--- src/rtl/display_pkg.sv ---
// Shared types and default geometry for the display capture block.
package display_pkg;

    localparam int unsigned DEF_ACTIVE_PIXELS = 640;
    localparam int unsigned DEF_ACTIVE_LINES  = 480;
    localparam int unsigned PIXELS_PER_WORD   = 4;
    localparam int unsigned LANE_W            = $clog2(PIXELS_PER_WORD);

    typedef enum logic [1:0] {
        IDLE  = 2'd0,
        ARMED = 2'd1,
        FRAME = 2'd2,
        DONE  = 2'd3
    } cap_state_e;

endpackage

--- src/rtl/display_capture_pixel_packer.sv ---
// Gathers accepted pixels into little-endian words and issues one-cycle
// frame-buffer writes with an auto-incrementing word address.
module pixel_packer
    import display_pkg::*;
#(
    parameter int unsigned PIX_W     = 8,
    parameter int unsigned ADDR_W    = 17,
    parameter int unsigned ADDR_LAST = 76799
) (
    input  logic                             clk,
    input  logic                             reset,
    input  logic                             restart,
    input  logic                             discard,
    input  logic                             pix_store,
    input  logic [PIX_W-1:0]                 pix_in,
    output logic                             wr_en,
    output logic [ADDR_W-1:0]                wr_addr,
    output logic [PIX_W*PIXELS_PER_WORD-1:0] wr_data
);

    logic [PIXELS_PER_WORD-1:0][PIX_W-1:0] lanes_q, lanes_d;
    logic [LANE_W-1:0]                     lane_q, lane_d;
    logic [ADDR_W-1:0]                     next_addr_q, next_addr_d;
    logic [ADDR_W-1:0]                     wr_addr_q, wr_addr_d;
    logic [PIX_W*PIXELS_PER_WORD-1:0]      wr_data_q, wr_data_d;
    logic                                  wr_en_q, wr_en_d;

    // Lane fill and word emission; restart wins over discard wins over store.
    always_comb begin
        lanes_d     = lanes_q;
        lane_d      = lane_q;
        next_addr_d = next_addr_q;
        wr_addr_d   = wr_addr_q;
        wr_data_d   = wr_data_q;
        wr_en_d     = 1'b0;
        if (restart) begin
            lane_d      = '0;
            next_addr_d = '0;
            wr_addr_d   = '0;
        end else if (discard) begin
            lane_d = '0;
        end else if (pix_store) begin
            lanes_d[lane_q] = pix_in;
            if (lane_q == LANE_W'(PIXELS_PER_WORD - 1)) begin
                lane_d    = '0;
                wr_en_d   = 1'b1;
                wr_data_d = lanes_d;
                wr_addr_d = next_addr_q;
                if (next_addr_q != ADDR_W'(ADDR_LAST)) begin
                    next_addr_d = next_addr_q + ADDR_W'(1);
                end
            end else begin
                lane_d = lane_q + LANE_W'(1);
            end
        end
    end

    always_ff @(posedge clk or negedge reset) begin
        if (!reset) begin
            lanes_q     <= '0;
            lane_q      <= '0;
            next_addr_q <= '0;
            wr_addr_q   <= '0;
            wr_data_q   <= '0;
            wr_en_q     <= 1'b0;
        end else begin
            lanes_q     <= lanes_d;
            lane_q      <= lane_d;
            next_addr_q <= next_addr_d;
            wr_addr_q   <= wr_addr_d;
            wr_data_q   <= wr_data_d;
            wr_en_q     <= wr_en_d;
        end
    end

    assign wr_en   = wr_en_q;
    assign wr_addr = wr_addr_q;
    assign wr_data = wr_data_q;

endmodule

--- src/rtl/display_capture.sv ---
// Display receive-side frame grabber: FSM, geometry checks and packing.
// Optional frame checksum enabled by defining CAPTURE_CHECKSUM_EN.
module display_capture
    import display_pkg::*;
#(
    parameter int unsigned ACTIVE_PIXELS = DEF_ACTIVE_PIXELS,
    parameter int unsigned ACTIVE_LINES  = DEF_ACTIVE_LINES,
    parameter int unsigned PIX_W         = 8,
    parameter int unsigned ADDR_W        = 17
) (
    input  logic                             clk,
    input  logic                             reset,
    input  logic                             capture_en,
    input  logic                             vblank,
    input  logic                             hblank,
    input  logic                             pix_valid,
    input  logic [PIX_W-1:0]                 pix_in,
    output logic                             wr_en,
    output logic [ADDR_W-1:0]                wr_addr,
    output logic [PIX_W*PIXELS_PER_WORD-1:0] wr_data,
    output logic                             frame_done,
    output logic [7:0]                       frame_count,
    output logic                             line_err,
    output logic                             frame_err,
    output logic [PIX_W*PIXELS_PER_WORD-1:0] frame_sum
);

    localparam int unsigned DATA_W    = PIX_W * PIXELS_PER_WORD;
    localparam int unsigned X_W       = $clog2(ACTIVE_PIXELS + 1);
    localparam int unsigned Y_W       = $clog2(ACTIVE_LINES + 2);
    localparam int unsigned ADDR_LAST = (ACTIVE_PIXELS * ACTIVE_LINES) / PIXELS_PER_WORD - 1;

    cap_state_e     state_q, state_d;
    logic [X_W-1:0] x_q, x_d;
    logic [Y_W-1:0] y_q, y_d;
    logic           hblank_q;
    logic           line_err_q, line_err_d;
    logic           frame_err_q, frame_err_d;
    logic           frame_done_q, frame_done_d;
    logic [7:0]     frame_count_q, frame_count_d;

    logic accept_c, x_ok_c, y_ok_c, store_c, eol_c, restart_c;

    assign accept_c  = (state_q == FRAME) && pix_valid && !hblank && !vblank;
    assign x_ok_c    = x_q < X_W'(ACTIVE_PIXELS);
    assign y_ok_c    = y_q < Y_W'(ACTIVE_LINES);
    assign store_c   = accept_c && x_ok_c && y_ok_c;
    // A line ends on hblank rising, but only once it has carried a pixel.
    assign eol_c     = (state_q == FRAME) && hblank && !hblank_q && (x_q != '0);
    assign restart_c = (state_d == ARMED);

    always_comb begin
        state_d       = state_q;
        x_d           = x_q;
        y_d           = y_q;
        line_err_d    = line_err_q;
        frame_err_d   = frame_err_q;
        frame_done_d  = 1'b0;
        frame_count_d = frame_count_q;
        unique case (state_q)
            IDLE: begin
                if (capture_en && vblank) begin
                    state_d = ARMED;
                end
            end
            ARMED: begin
                x_d = '0;
                y_d = '0;
                if (!vblank) begin
                    state_d     = FRAME;
                    line_err_d  = 1'b0;
                    frame_err_d = 1'b0;
                end
            end
            FRAME: begin
                if (accept_c) begin
                    if (x_ok_c) begin
                        x_d = x_q + X_W'(1);
                    end else begin
                        line_err_d = 1'b1;
                    end
                    if (!y_ok_c) begin
                        frame_err_d = 1'b1;
                    end
                end
                if (eol_c) begin
                    if (x_q != X_W'(ACTIVE_PIXELS)) begin
                        line_err_d = 1'b1;
                    end
                    x_d = '0;
                    if (y_q != Y_W'(ACTIVE_LINES + 1)) begin
                        y_d = y_q + Y_W'(1);
                    end
                end
                // Outputs for the DONE cycle are loaded on the way in.
                if (vblank) begin
                    state_d       = DONE;
                    frame_done_d  = 1'b1;
                    frame_count_d = frame_count_q + 8'd1;
                    if (y_d != Y_W'(ACTIVE_LINES)) begin
                        frame_err_d = 1'b1;
                    end
                end
            end
            DONE: begin
                state_d = capture_en ? ARMED : IDLE;
            end
        endcase
    end

    always_ff @(posedge clk or negedge reset) begin
        if (!reset) begin
            state_q       <= IDLE;
            x_q           <= '0;
            y_q           <= '0;
            hblank_q      <= 1'b0;
            line_err_q    <= 1'b0;
            frame_err_q   <= 1'b0;
            frame_done_q  <= 1'b0;
            frame_count_q <= '0;
        end else begin
            state_q       <= state_d;
            x_q           <= x_d;
            y_q           <= y_d;
            hblank_q      <= hblank;
            line_err_q    <= line_err_d;
            frame_err_q   <= frame_err_d;
            frame_done_q  <= frame_done_d;
            frame_count_q <= frame_count_d;
        end
    end

    pixel_packer #(
        .PIX_W     (PIX_W),
        .ADDR_W    (ADDR_W),
        .ADDR_LAST (ADDR_LAST)
    ) u_packer (
        .clk       (clk),
        .reset     (reset),
        .restart   (restart_c),
        .discard   (eol_c),
        .pix_store (store_c),
        .pix_in    (pix_in),
        .wr_en     (wr_en),
        .wr_addr   (wr_addr),
        .wr_data   (wr_data)
    );

`ifdef CAPTURE_CHECKSUM_EN
    logic [DATA_W-1:0] acc_q, acc_d;
    logic [DATA_W-1:0] frame_sum_q, frame_sum_d;

    // Running sum of written words, published when the frame closes.
    always_comb begin
        acc_d       = acc_q;
        frame_sum_d = frame_sum_q;
        if (wr_en) begin
            acc_d = acc_q + wr_data;
        end
        if (state_q == ARMED) begin
            acc_d = '0;
        end
        if ((state_q == FRAME) && (state_d == DONE)) begin
            frame_sum_d = acc_d;
        end
    end

    always_ff @(posedge clk or negedge reset) begin
        if (!reset) begin
            acc_q       <= '0;
            frame_sum_q <= '0;
        end else begin
            acc_q       <= acc_d;
            frame_sum_q <= frame_sum_d;
        end
    end

    assign frame_sum = frame_sum_q;
`else
    assign frame_sum = DATA_W'(0);
`endif

    assign frame_done  = frame_done_q;
    assign frame_count = frame_count_q;
    assign line_err    = line_err_q;
    assign frame_err   = frame_err_q;

endmodule

--- config.mk ---
export PLATFORM = ihp-sg13g2
export DESIGN_NAME = display_capture
export DESIGN_NICKNAME = d
export VERILOG_FILES = /design/src/rtl/display_pkg.sv /design/src/rtl/display_capture_pixel_packer.sv /design/src/rtl/display_capture.sv
export SDC_FILE = /design/constraint.sdc
export NUM_CORES = 1
export LEC_CHECK = 0
export CORE_MARGIN = 18
export CORE_UTILIZATION = 40
export CTS_CLUSTER_SIZE = 5
export DETAILED_ROUTE_END_ITERATION = 6
export DONT_BUFFER_PORTS = 1
export PLACE_DENSITY_LB_ADDON = 0.15
export SLEW_MARGIN = 30
export SYNTH_ARGS = -nofsm -noshare
export SYNTH_HDL_FRONTEND = slang
export SYNTH_SLANG_ARGS = --single-unit
--- constraint.sdc ---
create_clock -name clk -period 1.2 [get_ports clk]
set_input_delay 0.06 -clock clk [delete_from_list [all_inputs] [get_ports clk]]
set_output_delay 0.06 -clock clk [all_outputs]
set_load 0.005 [all_outputs]
# --- Word level (Yosys, flattened, before mapping) ---
# Index checks and enable logic that the tools add are counted.
totals:
  wordCells: 114
  reg_bits: 134
  inputBits: 14
  out_inout_bits: 93
classes:
  addsub: 5
  order_cmp: 4
  reduce_logical: 27
  muxes: 46
  bitwise: 2
  eq_ne: 13
ops:
  columns: ["op", "n"]
  rows:
  - ["$mux 17", 9]
  - ["$bwmux 32", 1]
  - ["$mux 10", 3]
  - ["$mux 9", 3]
  - ["$pmux 10 s2", 1]
  - ["$ne 9x9->1 const B", 2]
  - ["$pmux 9 s2", 1]
  - ["$add 17x1->17 const B", 1]
  - ["$ne 17x17->1 const B", 1]
  - ["$demux 8 s2", 1]
  - ["$mux 1", 16]
  - ["$mux 2", 7]
  - ["$add 10x1->10 const B", 1]
  - ["$logic_and 1x1->1", 10]
  - ["$lt 10x10->1 const B", 1]
  - ["$ne 10x10->1 const B", 1]
  - ["$reduce_bool 10->1", 1]
  - ["$add 9x1->9 const B", 1]
  - ["$lt 9x9->1 const B", 1]
  - ["$reduce_and 3->1", 3]
  - ["$add 8x1->8 const B", 1]
  - ["$mux 8", 1]
  - ["$pmux 2 s4", 1]
  - ["$reduce_and 4->1", 2]
  - ["15 further kinds", 27]

# --- Depth between registers and ports, before layout ---
# Gate-level depths: netlist of run 1.
depth:
  ltp_word: 10
  mapped_depth: 9
  depth_no_buf: 6

# --- Modules after synthesis ---
# Synthesis of run 1 repeated with hierarchy kept, for this count alone.
hier_totals:
  cells_unflattened: 520
  area_unflattened_um2: 10471.9
by_module_without_submodules:
  columns: ["mod", "instances", "seq_area_each_um2", "area_per_inst_um2", "cells_each"]
  rows:
  - ["pixel_packer", 1, 4556.0, 6924.9, 288]
  - ["display_capture", 1, 1616.6, 3547.0, 232]

# --- Least setup slack after synthesis of run 1 ---
# Ideal clock, no wire load.
synth_path:
  kind: "reg-to-reg"
  from: "register state_q[1]"
  to: "register u_packer.next_addr_q[2]"
  setup_time_ps: 122
  period_less_slack_ps: 1285
  t_arrival_ps: 1164
  stages_incl_launch_ff: 9
  required_ps: 1078
  slack_ps: -85
  path_buffers: 3
  cell_sequence: "dfrbpq_1 -> buf_8 -> nor2b_1 -> and4_1 -> a221oi_1 -> buf_4 -> buf_8 -> nor3_1 -> mux2_1"
synth_via:
  elab_chain_len: 8
  word_cells_on_any_way: 23
  cone_classes: "5 x eq/ne; 5 x mux; 13 x reduce/logical"
synth_lines:
  columns: ["element", "line_no", "rtl"]
  rows:
  - ["start, declared", "display_capture.sv:33", "cap_state_e state_q, state_d;"]
  - ["start signal, assigned", "display_capture.sv:122", "state_q <= state_d;"]
  - ["parallel branches: the longest is 8 deep, another holds $pmux 2 s4", null, null]
  - ["end signal, assigned", "display_capture_pixel_packer.sv:69", "next_addr_q <= next_addr_d;"]
  - ["end, declared", "display_capture_pixel_packer.sv:23", "logic [ADDR_W-1:0] next_addr_q, next_addr_d;"]
# Parallel ways; which one is timed is not known.
# A chain may end at the register's enable or synchronous reset.

# --- Worst setup path in the final report of run 1 ---
layout_path:
  from: "register state_q[1]"
  to: "register u_packer.next_addr_q[5]"
# The elaborated chain is that of the path after synthesis.

==> results.txt, run 1 <==
----------------------------------------------------
[Detailed routing]
  Uppermost routed layer ... Metal4
  Number of DRC markers after the initial detailed-route iteration ... 184
  DRC violation count after routing ... 0
  Via count of the routed design ... 4300
  Number of detailed-route iterations in the first pass ... 4
  Total Metal3 wirelength after detailed routing ... between 10000 and 15000 um
  Metal4 wire len ... 357 um
  Detail-routed net length per standard cell ... 28.8 um
  Routed vias/inst ... around 6
  Number of nets still failing antenna checks after routing ... 0
  Metal2 routed wirelength after detailed routing ... between 10000 and 15000 um
  Post-detailed-routing wire length ... 20600 um

[Finish]
  Number of diodes ... 0
  Number of nets in the finished design ... 730
  Ratio of cells with drive above 1 in the final layout ... approximately a fifth
  Area growth from synthesis to layout ... 29.4%
  Fill cell total of the finished layout ... approximately 1400
  Non-filler instance count after layout ... a little over 700
  Util after Layout ... between 50% and 60%

[Power]
  Power density over the cells ... 979 nW/um^2
  Lkg Pwr ... ~910 nW
  Peak ir drop on the vdd network ... between 15000 and 20000 uV

[Timing]
  Crit path setup slack, layout ... -0.0227 ns
  Unrepaired setup endpoints after global routing ... true
  Final count of negative-setup-slack endpoints ... 8
  Headroom to the max-slew limit ... 86.4%
  Final min period ... roughly 1.2 ns
  Crit share post-route ... 102%
  Pins over their fanout limit ... 5
  Slew @ Worst Pin ... roughly 0.34 ns
  Max-slew violations ... 0
  Endpoints failing hold ... 0
  Hold WS ... roughly 0.032 ns
  Layout Skew ... roughly 0.0045 ns
  Peak Freq ... 818 MHz
  Total negative slack for setup checks ... -0.0482 ns

[Critical path]
  Arrival @ worst endpoint ... about 1.5 ns
  Beginning of the worst register-to-register path ... state_q[1]
  Crit Reg-Reg Endpoint ... u_packer.next_addr_q[5]
  WP data required ... about 1.5 ns
  Register-to-register setup slack ... -0.02 ns
  Type of element capturing the critical path ... flop
  Crit path launch ... state_q[1]
  Max FO, Critical Path ... 8
  Crit start category ... flop
  Category of the most critical setup path ... reg -> reg
  Worst R2R Path Depth ... 6

[Yosys]
  Synth unique cells ... 34
  Cells after synthesis ... ~560
  Netlist Area Pre-Place ... approximately 11000 um^2
  Post-synth top area cell ... sg13g2_dfrbpq_1
  Mapped Avg Cell Area ... just under 20 um^2
  Post-synthesis sequential area ratio ... between 50 and 60%
  Most area-consuming cells after synthesis ... sg13g2_dfrbpq_1, sg13g2_mux2_1, sg13g2_o21ai_1, sg13g2_buf_1, sg13g2_nand2_1
  Synth warnings ... 1
  Share of the synthesized area in the top cell type ... between 50% and 60%
  Flip-flop and latch count after synthesis ... about 130

[Die]
  Core area ... 26700 um^2
  Horizontal extent of the die ... 200 um
  Die height ... roughly 200 um
  Core Rows ... between 40 and 50
  Starting utilization of the core area ... 40.5%
  Number of tapcells ... 0
  Area of the die ... roughly 40000 um^2
  Top-level port count ... between 100 and 150

[Placement]
  Count of buffers inserted at the top-level ports ... 0
  Number of cells in the design after placement ... approximately 620
  Routability congestion estimate from global placement ... ~0.56
  DP HPWL ... 13700 um

[CTS]
  Total CTS buffers ... about 50
  TritonCTS clock tree ... done
  Source-to-sink clock delay at the later pin of the worst-skew pair ... about 0.37 ns
  Max Root-Sink Buffers ... 3
  Clock Tree Root ... sg13g2_buf_8
  Clk sinks ... 126
  H-tree levels ... 5
  Clock transition at path regs ... about 0.020 ns

[Global routing]
  Overflow left after global routing ... 0
  Vias in the first global route ... approximately 4600
  Wire length of the first global-routing pass ... between 30000 and 40000 um
  Overall routing resource usage ... 6.78%
  Number of antenna violations at the first check in global routing ... 0
  Pin count of the biggest net entering global routing ... around 130

[Hold path]
  Endpoint of the worst hold path ... u_packer.wr_addr[0]
  Worst hold path class ... in -> reg
  Min-Delay Startpoint ... capture_en
  Number of cells on the worst hold path ... 3

[Status]
  Outcome ... finished with violations
  Failing checks ... max-fanout violations, negative setup slack

[Run]
  # Max-Cap Violations ... 0

----------------------------------------------------
-- layout make-up --
cell class	count	area, um^2	share of cell area (%)
tie cells	32	232	1.66
inverters	31	181	1.30
clock buffers	49	1500	10.7
multi-input cells	335	4040	28.9
repair buffers	141	1850	13.2
flip-flops and latches	126	6180	44.2
clock inverters	2	10.9	0.0778
-- worst max-delay path: stages, from the launching register on --
cell and delay (ns):
sg13g2_dfrbpq_2 0.19, sg13g2_nor2b_2 0.12, sg13g2_and4_1 0.18, sg13g2_a221oi_1 0.12, sg13g2_buf_4 0.15, sg13g2_nor4_2 0.15, sg13g2_mux2_1 0.19
-- stage by stage --
stage | power [mW] | setup slack [ns] | area (um^2)
2_1_floorplan | 7.43 | -0.0283 | 11100
4_1_cts | 13.5 | -0.0259 | 13300
3_3_place_gp | 7.79 | -0.0639 | 11400
3_5_place_dp | 7.80 | -0.0903 | 11400
5_1_grt | 14.2 | -0.0999 | 14000
6_report | 13.7 | -0.0227 | 14000
-- cells by family (layout without fill, tap and decap cells) --
| group | Yosys count | in the layout | share of synthesized area, % |
|---|---|---|---|
| buf+inv | 100 | 223 | 7.57 |
| other cells | 1 | 32 | 0.0671 |
| flops | 126 | 126 | 57.1 |
| mux | 71 | 71 | 11.9 |
| compound gates | 69 | 69 | 6.29 |
| xor+xnor | 12 | 12 | 1.61 |
| simple gates | 183 | 183 | 15.5 |
-- report_power, final --
group	internal [mW]	switching [mW]	total [mW]
Combinational	0.811	0.921	1.73
Clock	3.95	1.56	5.51
Sequential	6.27	0.193	6.46
Total	11.0	2.68	13.7
-- placed cells by master, fill, tap and decap left out, drive strengths merged, types with 4 or more instances in the layout --
master and instances:
buf 176, dfrbpq 126, mux2 71, nand2 43, o21ai 36, inv 33, tielo 32, nor2 30
nand3 24, a21oi 19, nor3 18, and2 15, nand4 14, dlygate4sd3 14, and4 9, xnor2 9
nor4 7, a22oi 6, a221oi 5, and3 5, nor2b 5, or3 4
-- how the worst max path moves through the flow --
stage                                     to  slack, ns  cells past startpoint
CTS                 u_packer.next_addr_q[13]      -0.03                      7
global route                          x_q[9]       -0.1                      6
detailed placement       u_packer.wr_addr[6]      -0.09                      7
finish               u_packer.next_addr_q[5]      -0.02                      6
global placement         u_packer.wr_addr[5]      -0.06                      7
floorplan            u_packer.next_addr_q[2]      -0.03                      8
-- flip-flops by register name, indices dropped and copies added, names as in the netlist, 2 cells and up --
signal	flops
y_q	9
u_packer.wr_data	32
state_q	2
frame_count	8
u_packer.lane_q	2
u_packer.lanes_q	24
u_packer.wr_addr	17
x_q	10
u_packer.next_addr_q	17
-- metal layers --
metal	GRT usage (%)	up-vias
Metal1	-	2285
Metal4	0	0
Metal2	15.5	1957
Metal5	0	-
Metal3	11.9	58
-- synth_stat cells, drive strengths merged --
library cell	count
and3	5
mux2	71
tielo	1
and4	9
nor2	30
a221oi	5
nor4	7
and2	15
or4	1
o21ai	36
xnor2	9
a21oi	19
nand2b	3
nand3	24
nand2	43
inv	31
nand3b	3
nor2b	5
nand4	14
a21o	3
dfrbpq	126
or3	4
buf	69
or2	2
xor2	3
nor3	18
a22oi	6
-- timing repair --
item	4_1_cts	5_1_grt
endpoints found under the setup margin	66	103
hold buffers	12	5
endpoints found under the hold margin	89	12
gates cloned	0	0
setup buffers	8	22
pin swaps	10	35
gates resized for setup	20	61
No activity file was read; power rests on OpenSTA's default activity.
==> run 2, diff against run 1 <==
--- a/config.mk
+++ b/config.mk
@@ -8,3 +8,3 @@
 export CORE_MARGIN = 18
-export CORE_UTILIZATION = 40
+export CORE_UTILIZATION = 50
 export CTS_CLUSTER_SIZE = 5
==> constraint.sdc (replaced) <==
create_clock -name clk -period 1.2 [get_ports clk]
set_input_delay 0.24 -clock clk [delete_from_list [all_inputs] [get_ports clk]]
set_output_delay 0.24 -clock clk [all_outputs]
set_load 0.005 [all_outputs]
==> run 2 against run 1 <==
The run ends with negative hold slack, max-fanout violations, negative setup slack unresolved. Fmax fell by 4.5%. Routed wire length fell by 2.6%. Worst hold slack got worse by 0.035 ns. Clock-buffer cell count did not move. Non-clock buffer count rose by 5. First-iteration DRC count fell by 6.0%. Final area fell by 0.14%. Combinational power barely moved. Critical path type unchanged. Largest power group unchanged.
==> results.txt, run 2 (same netlist as run 1, synthesis figures left out) <==
----------------------------------------------------
[Critical path]
  Slowest cell on crit path ... sg13g2_and3_1
  Peak per-stage delay on the critical path ... 0.19 ns (about the same)
  CP bufs+invs ... 2 (+1)
  Arrival @ worst endpoint ... 1.53 ns (+0.06 ns)
  Type of element capturing the critical path ... flop
  Crit start category ... flop
  Critical path's top delay family ... simple AND/OR/NAND/NOR gates
  WP data required ... 1.45 ns (about the same)
  Category of the most critical setup path ... reg -> reg
  Max FO, Critical Path ... 6 (-2)
  Ordered cell list for the critical path ... o21ai_1 -> and3_1 -> a221oi_1 -> buf_2 -> buf_1 -> nor4_2 -> mux2_1

[Finish]
  Number of nets in the finished design ... 735 (+0.68%)
  Flip-flop count of the largest register, all copies and words added ... 32 (unchanged)
  Area growth from synthesis to layout ... 29.2%
  Number of diodes ... 0 (unchanged)
  Top library cells by usage in the layout, fill and taps aside ... sg13g2_dfrbpq_1, sg13g2_buf_1, sg13g2_mux2_1
  Non-filler instance count after layout ... 721 (+0.70%)
  Ratio of cells with drive above 1 in the final layout ... 19.7% (-0.70 points)
  Most common cell after layout, fill and taps aside ... sg13g2_dfrbpq_1

[Power]
  Final Total Pwr ... 13.7 mW (about the same)
  Lkg Pwr ... 560 nW (-38%)
  Power density over the cells ... 980 nW/um^2 (+0.11%)
  Peak ir drop on the vdd network ... 11700 uV (-41%)

[CTS]
  TritonCTS clock tree ... done
  H-tree levels ... 5 (unchanged)
  Total CTS buffers ... 49 (unchanged)
  Clock transition at path regs ... 0.02 ns (about the same)
  Clk sinks ... 126 (unchanged)
  Clock Tree Root ... sg13g2_buf_8
  Source-to-sink clock delay at the later pin of the worst-skew pair ... 0.36 ns (about the same)
  Max Root-Sink Buffers ... 3 (unchanged)

[Timing]
  Slew @ Worst Pin ... 0.368 ns (+0.0261 ns)
  Crit path setup slack, layout ... -0.0804 ns (-0.0577 ns)
  Total negative slack for setup checks ... -1.84 ns (-1.80 ns)
  Unrepaired setup endpoints after global routing ... true
  Max-slew violations ... 0 (unchanged)
  Final count of negative-setup-slack endpoints ... 67 (+59)
  Headroom to the max-slew limit ... 85.3% (-1.0 points)
  Endpoints failing hold ... 2 (+2)
  Final min period ... 1.28 ns (+0.0577 ns)
  Peak Freq ... 781 MHz (-4.5%)
  Crit share post-route ... 107% (+4.8 points)
  Layout Skew ... 0.00485 ns (+0.000391 ns)
  Pins over their fanout limit ... 2 (-3)
  Hold WS ... -0.00306 ns (-0.0349 ns)

[Global routing]
  Overall routing resource usage ... 8.03% (+1.3 points)
  Wire length of the first global-routing pass ... 30900 um (unchanged)
  Number of antenna violations at the first check in global routing ... 0 (unchanged)
  Vias in the first global route ... 4523 (-1.3%)
  Overflow left after global routing ... 0 (unchanged)
  Pin count of the biggest net entering global routing ... 127 (unchanged)

[Status]
  Failing checks ... negative hold slack, max-fanout violations, negative setup slack
  Outcome ... finished with violations

[Die]
  Top-level port count ... 107 (unchanged)
  Core Rows ... 38 (-12%)
  Number of tapcells ... 0 (unchanged)
  Starting utilization of the core area ... 51.4% (+11 points)
  Core area ... 21000 um^2 (-21%)
  Horizontal extent of the die ... 183 um (-8.7%)
  Area of the die ... 33500 um^2 (-17%)
  Die height ... 183 um (-8.7%)

[Run]
  # Max-Cap Violations ... 0 (unchanged)

[Detailed routing]
  Routed vias/inst ... 6.09 (+1.4%)
  DRC violation count after routing ... 0 (unchanged)
  Number of DRC markers after the initial detailed-route iteration ... 173 (-6.0%)
  Via count of the routed design ... 4392 (+2.1%)
  Metal2 routed wirelength after detailed routing ... 10700 um (+4.2%)
  Metal4 wire len ... 334 um (-6.4%)
  Number of detailed-route iterations in the first pass ... 4 (unchanged)
  Post-detailed-routing wire length ... 20100 um (-2.6%)
  Detail-routed net length per standard cell ... 27.8 um (-3.3%)
  Total Metal3 wirelength after detailed routing ... 9060 um (-9.5%)
  Number of nets still failing antenna checks after routing ... 0 (unchanged)

[Placement]
  Number of cells in the design after placement ... 626 (+0.64%)
  DP HPWL ... 13600 um (-1.2%)
  Routability congestion estimate from global placement ... 0.574 (+3.3%)
  Count of buffers inserted at the top-level ports ... 0 (unchanged)

[Hold path]
  Worst hold path class ... in -> async

----------------------------------------------------
[run 2: changes by cell type in the layout (fill, tap and decap cells not counted), moves of 2 or more]
cell            delta
sg13g2_and4_2      +2
sg13g2_buf_1      +15
sg13g2_buf_2       -8
sg13g2_buf_4       +2
sg13g2_a21oi_1     -3
sg13g2_nand2_1     -2
sg13g2_and4_1      -2
sg13g2_a21oi_2     +3
sg13g2_nand2_2     +2
sg13g2_buf_8       -2
[run 2: layout make-up]
type / instances / area (um^2)
tie: 32 / 232
fill: 938 / 7060
clock inverter: 2 / 10.9
multi-input combinational: 335 / 4060
clock buffer: 49 / 1500
inverter: 31 / 181
timing repair buffer: 146 / 1800
sequential: 126 / 6180
[run 2: final timing paths]
path	depth (start not counted)	slack [ns]	endpoint	startpoint
worst min-delay path	0	-0.003	y_q[3]	reset
worst min register to register	2	0.30	u_packer.wr_addr[15]	u_packer.wr_addr[15]
worst max register to register	7	-0.08	u_packer.next_addr_q[15]	x_q[7]
worst max-delay path	7	-0.08	u_packer.next_addr_q[15]	x_q[7]
max in group asynchronous	1	0.49	frame_count[3]	reset
min in group clk	2	0.01	state_q[0]	capture_en
[run 2: per-stage QoR]
stage	setup WS, ns	instance area, um^2	util [%]
final	-0.0804	14000	66.4
after global placement	-0.0318	11500	54.9
after CTS	-0.0233	13400	63.6
after floorplan	-0.0115	11200	-
after global routing	-0.151	14000	66.4
after detailed placement	-0.0831	11500	54.9
[run 2: power by group]
part / internal, mW / switching, mW
logic: 0.839 / 0.857
registers: 6.27 / 0.221
clock network: 3.95 / 1.57
total: 11.1 / 2.65
[run 2: worst reg2reg max path, delay by kind of cell (launching register included)]
family                 cells  stage delay, ns
multiplexers               1            0.19
AND/OR/NAND/NOR            2            0.30
buffers and inverters      2            0.23
flip-flops                 1            0.17
AO/OA/AOI/OAI              2            0.27
[run 2: repair_timing]
| item | 4_1_cts | 5_1_grt |
|---|---|---|
| gates resized for setup | 17 | 53 |
| hold buffers | 11 | 2 |
| endpoints found under the setup margin | 49 | 106 |
| pin swaps | 15 | 35 |
| setup buffers | 4 | 32 |
| endpoints found under the hold margin | 31 | 16 |
[run 2: per-layer routing]
metal	track usage [%]	part of all wire, %	up-vias
Metal1	-	-	2308
Metal2	19.9	53	2006
Metal3	13.0	45	78
Metal4	0	1.7	0
Metal5	0	0	-
==> run 3, diff against run 2 <==
--- a/config.mk
+++ b/config.mk
@@ -7,2 +7,4 @@
 export LEC_CHECK = 0
+export CAP_MARGIN = 20
+export CORE_ASPECT_RATIO = 1.4
 export CORE_MARGIN = 18
==> constraint.sdc (replaced) <==
create_clock -name clk -period 1.2 [get_ports clk]
set_input_delay 0.06 -clock clk [delete_from_list [all_inputs] [get_ports clk]]
set_output_delay 0.06 -clock clk [all_outputs]
set_load 0.005 [all_outputs]
==> run 3 against run 2 <==
The run still ends with negative hold slack, max-fanout violations, negative setup slack unresolved. Via count is 3.0% higher. Final area about the same. Critical path type unchanged. Flip-flop and latch count is the same. Core utilization shrank 0.097 points.
==> results.txt, run 3 (same netlist as run 1, synthesis figures left out) <==
----------------------------------------------------
[Global routing]
  Overflow left after global routing ... 0 (unchanged)
  Vias in the first global route ... 4546 (+0.51%)
  Wire length of the first global-routing pass ... 31800 um (+2.7%)
  Number of antenna violations at the first check in global routing ... 0 (unchanged)
  Pin count of the biggest net entering global routing ... 127 (unchanged)
  Overall routing resource usage ... 8.20% (+0.16 points)

[Detailed routing]
  Number of detailed-route iterations in the first pass ... 5 (+1)
  Number of nets still failing antenna checks after routing ... 0 (unchanged)
  Via count of the routed design ... 4523 (+3.0%)
  Routed vias/inst ... 6.29 (+3.3%)
  Total Metal3 wirelength after detailed routing ... 8650 um (-4.6%)
  Detail-routed net length per standard cell ... 29.2 um (+4.8%)
  Metal2 routed wirelength after detailed routing ... 11500 um (+7.7%)
  DRC violation count after routing ... 0 (unchanged)
  Number of DRC markers after the initial detailed-route iteration ... 287 (+66%)
  Post-detailed-routing wire length ... 21000 um (+4.5%)
  Metal4 wire len ... 835 um (+150%)

[Finish]
  Final non-filler cell area ... 14000 um^2 (about the same)
  Area growth from synthesis to layout ... 29.3% (about the same)
  Top library cells by usage in the layout, fill and taps aside ... sg13g2_dfrbpq_1, sg13g2_buf_1, sg13g2_mux2_1
  Most common cell after layout, fill and taps aside ... sg13g2_dfrbpq_1
  Non-filler instance count after layout ... 719 (-0.28%)
  Number of diodes ... 0 (unchanged)
  Flip-flop count of the largest register, all copies and words added ... 32 (unchanged)
  Ratio of cells with drive above 1 in the final layout ... 19.1% (-0.64 points)
  Number of nets in the finished design ... 733 (-0.27%)

[Timing]
  Crit share post-route ... 106% (-1.2 points)
  Layout Skew ... 0.00723 ns (+0.00238 ns)
  Headroom to the max-slew limit ... 78.0% (-7.3 points)
  Endpoints failing hold ... 60 (+58)
  Hold WS ... -0.0508 ns (-0.0478 ns)
  Final min period ... 1.27 ns (-0.0140 ns)
  Max-slew violations ... 0 (unchanged)
  Crit path setup slack, layout ... -0.0665 ns (+0.0140 ns)
  Pins over their fanout limit ... 5 (+3)
  Final count of negative-setup-slack endpoints ... 43 (-36%)
  Slew @ Worst Pin ... 0.551 ns (+0.183 ns)
  Unrepaired setup endpoints after global routing ... true
  Peak Freq ... 790 MHz (+1.1%)

[CTS]
  Source-to-sink clock delay at the later pin of the worst-skew pair ... 0.36 ns (about the same)
  Max Root-Sink Buffers ... 3 (unchanged)
  Clock transition at path regs ... 0.03 ns (about the same)
  H-tree levels ... 5 (unchanged)
  TritonCTS clock tree ... done
  Clk sinks ... 126 (unchanged)
  Clock Tree Root ... sg13g2_buf_8
  Total CTS buffers ... 49 (unchanged)

[Placement]
  Routability congestion estimate from global placement ... 0.534 (-7.0%)
  DP HPWL ... 13700 um (+1.3%)
  Setup slack after placement ... -0.101 ns (-0.0174 ns)
  Count of buffers inserted at the top-level ports ... 0 (unchanged)
  Number of cells in the design after placement ... 632 (+0.96%)
  Placed Instance Area ... 11400 um^2 (-1.1%)

[Hold path]
  Worst hold path class ... in -> async

[Critical path]
  WP data required ... 1.42 ns (-0.03 ns)
  Max FO, Critical Path ... 6 (unchanged)
  CP bufs+invs ... 2 (unchanged)
  Beginning of the worst register-to-register path ... y_q[7]
  Critical path's top delay family ... simple AND/OR/NAND/NOR gates
  Type of element capturing the critical path ... flop
  Crit start category ... flop
  Slowest cell on crit path ... sg13g2_a221oi_1
  Arrival @ worst endpoint ... 1.48 ns (-0.05 ns)
  Category of the most critical setup path ... reg -> reg
  Peak per-stage delay on the critical path ... 0.22 ns (+0.03 ns)
  Cell occurring most often along the worst timing path ... sg13g2_buf_2
  Crit path launch ... y_q[7]
  Ordered cell list for the critical path ... nand4_1 -> and4_1 -> a221oi_1 -> buf_2 -> buf_2 -> nand2_1 -> o21ai_1

[Power]
  Peak ir drop on the vdd network ... 12000 uV (+2.8%)
  Power density over the cells ... 971 nW/um^2 (-0.97%)
  Lkg Pwr ... 563 nW (+0.42%)

[Die]
  Top-level port count ... 107 (unchanged)
  Horizontal extent of the die ... 160 um (-12%)
  Area of the die ... 33700 um^2 (+0.45%)
  Core area ... 21100 um^2 (+0.17%)
  Die height ... 210 um (+15%)
  Number of tapcells ... 0 (unchanged)
  Core Rows ... 45 (+18%)
  Starting utilization of the core area ... 51.3% (-0.089 points)

[Status]
  Failing checks ... negative hold slack, max-fanout violations, negative setup slack
  Outcome ... finished with violations

[Run]
  # Max-Cap Violations ... 0 (unchanged)

----------------------------------------------------
run 3: power breakdown:
part | internal, mW | total (mW) | switching (mW)
Combinational | 0.700 | 1.58 | 0.883
Sequential | 6.26 | 6.48 | 0.213
Clock | 3.95 | 5.51 | 1.57
run 3: what timing repair did:
| action | 4_1_cts | 5_1_grt |
|---|---|---|
| resized for setup | 24 | 58 |
| hold buffers | 12 | 4 |
| setup endpoints to repair | 89 | 108 |
| pin swaps | 9 | 31 |
| endpoints found under the hold margin | 163 | 37 |
| setup buffers | 10 | 12 |
run 3: layout make-up:
class / count / area (um^2)
clock buffers: 49 / 1500
clock inverters: 2 / 10.9
fillers: 943 / 7090
inverters: 31 / 181
multi-input cells: 335 / 4010
flip-flops and latches: 126 / 6180
tie cells: 32 / 232
repair buffers: 144 / 1860
run 3: stage by stage:
step / utilization [%] / total power, mW / TNS [ns]
after floorplan: - / 7.43 / -0.0776
after global placement: 54.2 / 7.74 / -0.596
after detailed placement: 54.2 / 7.77 / -2.46
after CTS: 63.3 / 13.4 / -0.274
after global routing: 66.3 / 14.0 / -8.30
final: 66.3 / 13.6 / -0.648
run 3: final timing paths:
kind	slack [ns]	depth (start not counted)	to
min in group clk	0.02	4	frame_count[3]
max in group asynchronous	0.38	2	y_q[6]
setup / recovery	-0.07	7	u_packer.wr_addr[15]
hold / removal	-0.05	1	u_packer.wr_addr[0]
setup reg to reg	-0.07	7	u_packer.wr_addr[15]
hold reg to reg	0.30	1	frame_count[7]
run 3: per-layer routing:
metal | share of wire (%) | global-route usage (%) | vias to the layer above
Metal1 | - | - | 2304
Metal2 | 55 | 22.0 | 2089
Metal3 | 41 | 11.8 | 130
Metal4 | 4.0 | 0.308 | 0
Metal5 | 0 | 0 | -
